## src/rtl/uart_rx_os.sv

```systemverilog
// uart_rx_os: 16x oversampling UART receiver with FWFT receive FIFO.
// Define UART_RX_PARITY_EN to insert a parity bit between data and stop.
module uart_rx_os #(
  parameter int BAUD_DIV   = 27,
  parameter int FIFO_DEPTH = 8,
  parameter int PARITY_ODD = 0
) (
  input  logic       clk_i,
  input  logic       arst_n_i,
  input  logic       rx_i,
  output logic [7:0] rdata_o,
  output logic       rvalid_o,
  input  logic       rready_i,
  output logic       frame_err_o,
  output logic       parity_err_o,
  output logic       overrun_o,
  output logic       busy_o
);
  localparam int AW = $clog2(FIFO_DEPTH);

  typedef enum logic [2:0] {
    IDLE, START, DATA, PAR, STOP, WAIT_HIGH
  } state_e;

  state_e      state_q, state_d;
  logic        rx_s1_q, rx_s2_q, rx_s3_q;
  logic [15:0] tick_q, tick_d;
  logic [3:0]  samp_q, samp_d;
  logic        v7_q, v7_d;
  logic        v8_q, v8_d;
  logic [2:0]  bit_q, bit_d;
  logic [7:0]  shr_q, shr_d;
  logic        frame_err_q, frame_err_d;
  logic        overrun_q, overrun_d;
  logic [AW:0] wptr_q, wptr_d;
  logic [AW:0] rptr_q, rptr_d;
  logic        rvalid_q, rvalid_d;
  logic [7:0]  mem_q [FIFO_DEPTH];

  logic tick, fall, start, eval, maj;
  logic push, full, pop, wr;

`ifdef UART_RX_PARITY_EN
  localparam logic PODD = (PARITY_ODD != 0);
  logic par_err_q, par_err_d;
  logic parity_err_q, par_fail;
`else
  logic unused_par;
  assign unused_par = (PARITY_ODD != 0);
`endif

  assign tick  = (tick_q == 16'(BAUD_DIV - 1));
  assign fall  = rx_s3_q & ~rx_s2_q;
  assign start = (state_q == IDLE) & fall;
  assign eval  = tick & (samp_q == 4'd9);
  assign maj   = (v7_q & v8_q)
               | (v7_q & rx_s2_q)
               | (v8_q & rx_s2_q);

  always_comb begin
    tick_d = tick ? 16'd0 : tick_q + 16'd1;
    samp_d = tick ? samp_q + 4'd1 : samp_q;
    v7_d   = v7_q;
    v8_d   = v8_q;
    if (tick && samp_q == 4'd7) v7_d = rx_s2_q;
    if (tick && samp_q == 4'd8) v8_d = rx_s2_q;
    if (start) begin
      tick_d = 16'd0;
      samp_d = 4'd0;
    end
  end

  always_comb begin
    state_d  = state_q;
    bit_d    = bit_q;
    shr_d    = shr_q;
    push     = 1'b0;
    frame_err_d = 1'b0;
`ifdef UART_RX_PARITY_EN
    par_err_d = par_err_q;
    par_fail  = 1'b0;
`endif
    unique case (state_q)
      IDLE: if (fall) state_d = START;
      START: if (eval) begin
        bit_d   = 3'd0;
        state_d = maj ? IDLE : DATA;
      end
      DATA: if (eval) begin
        shr_d = {maj, shr_q[7:1]};
        bit_d = bit_q + 3'd1;
        if (bit_q == 3'd7) begin
`ifdef UART_RX_PARITY_EN
          state_d = PAR;
`else
          state_d = STOP;
`endif
        end
      end
`ifdef UART_RX_PARITY_EN
      PAR: if (eval) begin
        par_err_d = maj ^ (^shr_q) ^ PODD;
        state_d   = STOP;
      end
`endif
      STOP: if (eval) begin
        state_d = IDLE;
        // A low stop bit wins over a parity mismatch
        if (!maj) begin
          frame_err_d = 1'b1;
          state_d     = WAIT_HIGH;
        end
`ifdef UART_RX_PARITY_EN
        else if (par_err_q) par_fail = 1'b1;
`endif
        else push = 1'b1;
      end
      WAIT_HIGH: if (rx_s2_q) state_d = IDLE;
      default: state_d = IDLE;
    endcase
  end

  assign full = (wptr_q[AW] != rptr_q[AW])
              && (wptr_q[AW-1:0] == rptr_q[AW-1:0]);
  assign pop  = rvalid_q & rready_i;
  assign wr   = push & (~full | pop);

  always_comb begin
    wptr_d    = wptr_q + {{AW{1'b0}}, wr};
    rptr_d    = rptr_q + {{AW{1'b0}}, pop};
    rvalid_d  = (wptr_d != rptr_d);
    overrun_d = push & full & ~pop;
  end

  always_ff @(posedge clk_i or negedge arst_n_i) begin
    if (!arst_n_i) begin
      rx_s1_q     <= 1'b1;
      rx_s2_q     <= 1'b1;
      rx_s3_q     <= 1'b1;
      state_q     <= IDLE;
      tick_q      <= 16'd0;
      samp_q      <= 4'd0;
      v7_q        <= 1'b1;
      v8_q        <= 1'b1;
      bit_q       <= 3'd0;
      shr_q       <= 8'h00;
      frame_err_q <= 1'b0;
      overrun_q   <= 1'b0;
      wptr_q      <= '0;
      rptr_q      <= '0;
      rvalid_q    <= 1'b0;
    end else begin
      rx_s1_q     <= rx_i;
      rx_s2_q     <= rx_s1_q;
      rx_s3_q     <= rx_s2_q;
      state_q     <= state_d;
      tick_q      <= tick_d;
      samp_q      <= samp_d;
      v7_q        <= v7_d;
      v8_q        <= v8_d;
      bit_q       <= bit_d;
      shr_q       <= shr_d;
      frame_err_q <= frame_err_d;
      overrun_q   <= overrun_d;
      wptr_q      <= wptr_d;
      rptr_q      <= rptr_d;
      rvalid_q    <= rvalid_d;
    end
  end

`ifdef UART_RX_PARITY_EN
  always_ff @(posedge clk_i or negedge arst_n_i) begin
    if (!arst_n_i) begin
      par_err_q    <= 1'b0;
      parity_err_q <= 1'b0;
    end else begin
      par_err_q    <= par_err_d;
      parity_err_q <= par_fail;
    end
  end
  assign parity_err_o = parity_err_q;
`else
  assign parity_err_o = 1'b0;
`endif

  // Storage needs no reset; rvalid gates the head output
  always_ff @(posedge clk_i) begin
    if (wr) mem_q[wptr_q[AW-1:0]] <= shr_q;
  end

  assign rdata_o     = rvalid_q ? mem_q[rptr_q[AW-1:0]] : 8'h00;
  assign rvalid_o    = rvalid_q;
  assign frame_err_o = frame_err_q;
  assign overrun_o   = overrun_q;
  assign busy_o      = (state_q != IDLE);

endmodule

```

## config.mk

```make
export PLATFORM = ihp-sg13g2
export DESIGN_NAME = uart_rx_os
export DESIGN_NICKNAME = d
export VERILOG_FILES = /design/src/rtl/uart_rx_os.sv
export SDC_FILE = /design/constraint.sdc
export NUM_CORES = 1
export LEC_CHECK = 0
export BUFFER_PORTS_ARGS = -buffer_cell sg13g2_buf_2
export CAP_MARGIN = 40
export CORE_AREA = 25 25 162 165
export DETAILED_ROUTE_END_ITERATION = 7
export DIE_AREA = 0 0 187 190
export PLACE_DENSITY = 0.7
export SLEW_MARGIN = 20
export SYNTH_ARGS = -nofsm -noshare
export SYNTH_HDL_FRONTEND = slang
export SYNTH_SLANG_ARGS = --single-unit
export TNS_END_PERCENT = 30
```

## constraint.sdc

```tcl
create_clock -name clk_i -period 3.9 [get_ports clk_i]
set_input_delay 0.585 -clock clk_i [delete_from_list [all_inputs] [get_ports clk_i]]
set_output_delay 0.585 -clock clk_i [all_outputs]
set_load 0.02 [all_outputs]
```

==> reports/qor.yml <==
worst_setup_hold_path_clk_slew_ns: 0.03
synth_largest_type_area_fraction_pct: 55.4
fin_setup_tns_ns: 0
drt-total-wl_um: 15300
clock_skew_ns: 0.0114
placement.io_buffers: 15
finalMaxSlewViolations: 0
setup.worst_path.end_class: "flop"
critPathLaunchType: "flop"
place.detailed.instances: 514
worst-slew-pin-transition_ns: 1.02
maximum_buffer_depth_of_the_clock_tree: 3
combPwrFrac_pct: 14.0
synth.area.top_cells: "dfrbpq_1 55%, mux2_1 15%, mux4_1 6.1%"
worst_skew_pair_latency_ns: 0.42
p_int_mw: 2.57
synth_commonest_cells: "114 x dfrbpq_1, 82 x mux2_1, 29 x nor2_1"
min_period_over_period_pct: 62.2
postRouteAntennaNets: 0
clock_sinks: 114
ys_types: 32
drc_errors: 0
syn_avg_cell_area_um2: 22.4
fillCellCount: 929
cap_viol_max_count: 0
final_cell_area_mm2: 0.0113
fin_crit_ns: 2.42
holdBufCountCts: 0
grt_overflow_total: 0
hpwl_um: 10600
grtUsageTotal_pct: 6.14
rsz0062_at_grt: "false"
report.power.total_mw: 3.16
post_dp_cell_area_mm2: 0.0104
grt_pass1_wl_um: 25100
final_hold_violation_count: 0
finalSetupViolCount: 0
layout-area-overhead-vs-synth_pct: 12.4
critPathKind: "flop to flop"
netlist_instances: 449
wl_metal2_um: 8740
portion_of_the_post_synthesis_area_used_by_sequential_elements_pct: 55.4
initialDrtViolationCount: 166
yosys_most_used_dff: "dfrbpq_1"
fin_nets: 569
cts_tree: "built"
vdd_ir_drop_max_uv: 4570
num_vias: 3449
yosysMostFrequentCell: "dfrbpq_1"
cts_buffers: 49
cts_post_setup_buffers_inserted: 0
timing.fmax_mhz: 413
metal4_wirelength_um: 180
sequentialPowerShare_pct: 55.0
core_area_mm2: 0.0186
die_y_um: 190
final_layout_size_suffix_gt1_share_pct: 11.4
max_fanout_violation_count: 1
worst_hold_path_type: "flop to flop"
dr.max_layer_used: "Metal4"
first_global_vias: 3796
n_tap_cell: 0
num_antenna_cells: 0
effective_utilization_at_floorplan_pct: 54.3
detail_route.wl_per_cell_um: 26.5
clock_tree.root_cell: "buf_4"
drt-pass1-iter-count: 4
netlist_area_mm2: 0.0101
die_w_um: 187
final_wtd_congestion: 0.460
net_load_switching_power_mw: 0.597
worst-endpoint-arrival_ns: 2.72
worst_slew_margin_rel_pct: 59.1
outcome: "finished with violations"
layout.cells.non_filler: 577
static-leakage-power_nw: 513
powerDensity_mw_per_mm2: 280
cts.htree.levels: 5
post_cts.resized_instances: 0
power.clock.fraction_pct: 31.0
row_count: 36
yosysWarnings: 1
largest_net_degree_at_the_start_of_global_routing: 17
crit_path_max_fanout: 8
p_sw_share_pct: 18.9
synth_top_area_cell: "dfrbpq_1"
required_time_at_the_endpoint_of_the_critical_path_ns: 4.20
die-area_mm2: 0.0355
ratio_of_routed_vias_to_standard_cells: 5.98
ys_ff_latch: 114
violations: "max-fanout violations"
dr_wl_metal3_um: 6360
antenna_found_initial: 0
num_io_pins: 17
-- through the flow --
step	utilization [%]	setup slack, ns	hold WS (ns)
2_1_floorplan	-	2.18	0.184
3_3_place_gp	56.0	1.44	0.193
3_5_place_dp	56.0	1.40	0.193
4_1_cts	61.0	1.46	0.207
5_1_grt	61.0	1.26	0.225
6_report	61.0	1.48	0.204
-- worst paths after layout --
| kind | end | slack (ns) | cells past startpoint | start |
|---|---|---|---|---|
| setup / recovery | mem_q[2][5] | 1.48 | 6 | rptr_q[2] |
| hold / removal | rx_s2_q | 0.20 | 0 | rx_s1_q |
| setup reg to reg | mem_q[2][5] | 1.48 | 6 | rptr_q[2] |
| hold reg to reg | rx_s2_q | 0.20 | 0 | rx_s1_q |
| max in group asynchronous | shr_q[5] | 2.79 | 4 | arst_n_i |
| min in group asynchronous | overrun_o | 0.38 | 1 | arst_n_i |
-- final cells by class --
cell class	instances	area (um2)	share of cell area, %
tie	65	472	4.17
clock buffer	49	856	7.57
timing repair buffer	45	354	3.13
sequential	114	5580	49.3
multi-input combinational	277	3900	34.5
inverter	13	70.8	0.625
clock inverter	14	76.2	0.673
-- power groups by stage --
stage          clock [mW]  sequential, mW  combinational [mW]
2_1_floorplan           0            1.72               0.427
3_5_place_dp            0            1.76               0.446
5_1_grt              1.06            1.75               0.477
6_report            0.980            1.74               0.444
3_3_place_gp            0            1.75               0.438
4_1_cts             0.992            1.74               0.448
-- logic make-up after synthesis --
| group | count (synthesis) | share of synthesized area, % |
|---|---|---|
| AOI/OAI and AO/OA | 23 | 2.13 |
| xor gates and xnor gates | 34 | 4.90 |
| buffers and inverters | 56 | 5.64 |
| DFF | 114 | 55.4 |
| muxes | 98 | 20.8 |
| other | 2 | 0.144 |
| and+or+nand+nor | 122 | 10.9 |
-- routing by layer --
layer	GRT usage, %	vias to the layer above
Metal1	-	1844
Metal2	15.7	1567
Metal5	0	-
Metal3	9.45	38
Metal4	0	0
-- placed cells by master (no fill, tap or decap) --
cell and n:
tiehi 64, or4_1 2, a22oi_1 1, buf_4 33
xor2_1 12, nor2b_1 3, and3_1 3, a21oi_1 9
nor3_1 5, nor3_2 1, nor4_1 13, nand3_1 13
nor2_1 29, xnor2_1 22, buf_2 15, o21ai_1 12
or2_1 4, buf_8 16, dfrbpq_1 114, nand2b_1 4
mux4_1 16, buf_1 30, and4_1 2, mux2_1 82
a21o_1 1, and2_1 15, inv_1 27, nand2_1 19
nand4_1 8, tielo 1, nor2_2 1
-- state kept, by name (all words and copies together), names as in the netlist --
signal	count
rx_s1_q	1
state_q	3
frame_err_o	1
rptr_q	4
mem_q	64
shr_q	8
tick_q	16
wptr_q	4
samp_q	4
v7_q	1
v8_q	1
rx_s2_q	1
rvalid_o	1
bit_q	3
rx_s3_q	1
overrun_o	1
-- worst max-delay path, cell delays in order, from the launching register on --
cell and delay, ns:
dfrbpq_1 0.35, xnor2_1 0.24, and2_1 0.13, nand4_1 0.09
nand3_1 0.30, nor4_1 0.88, mux2_1 0.31
Power figures use the tool's default switching activity.
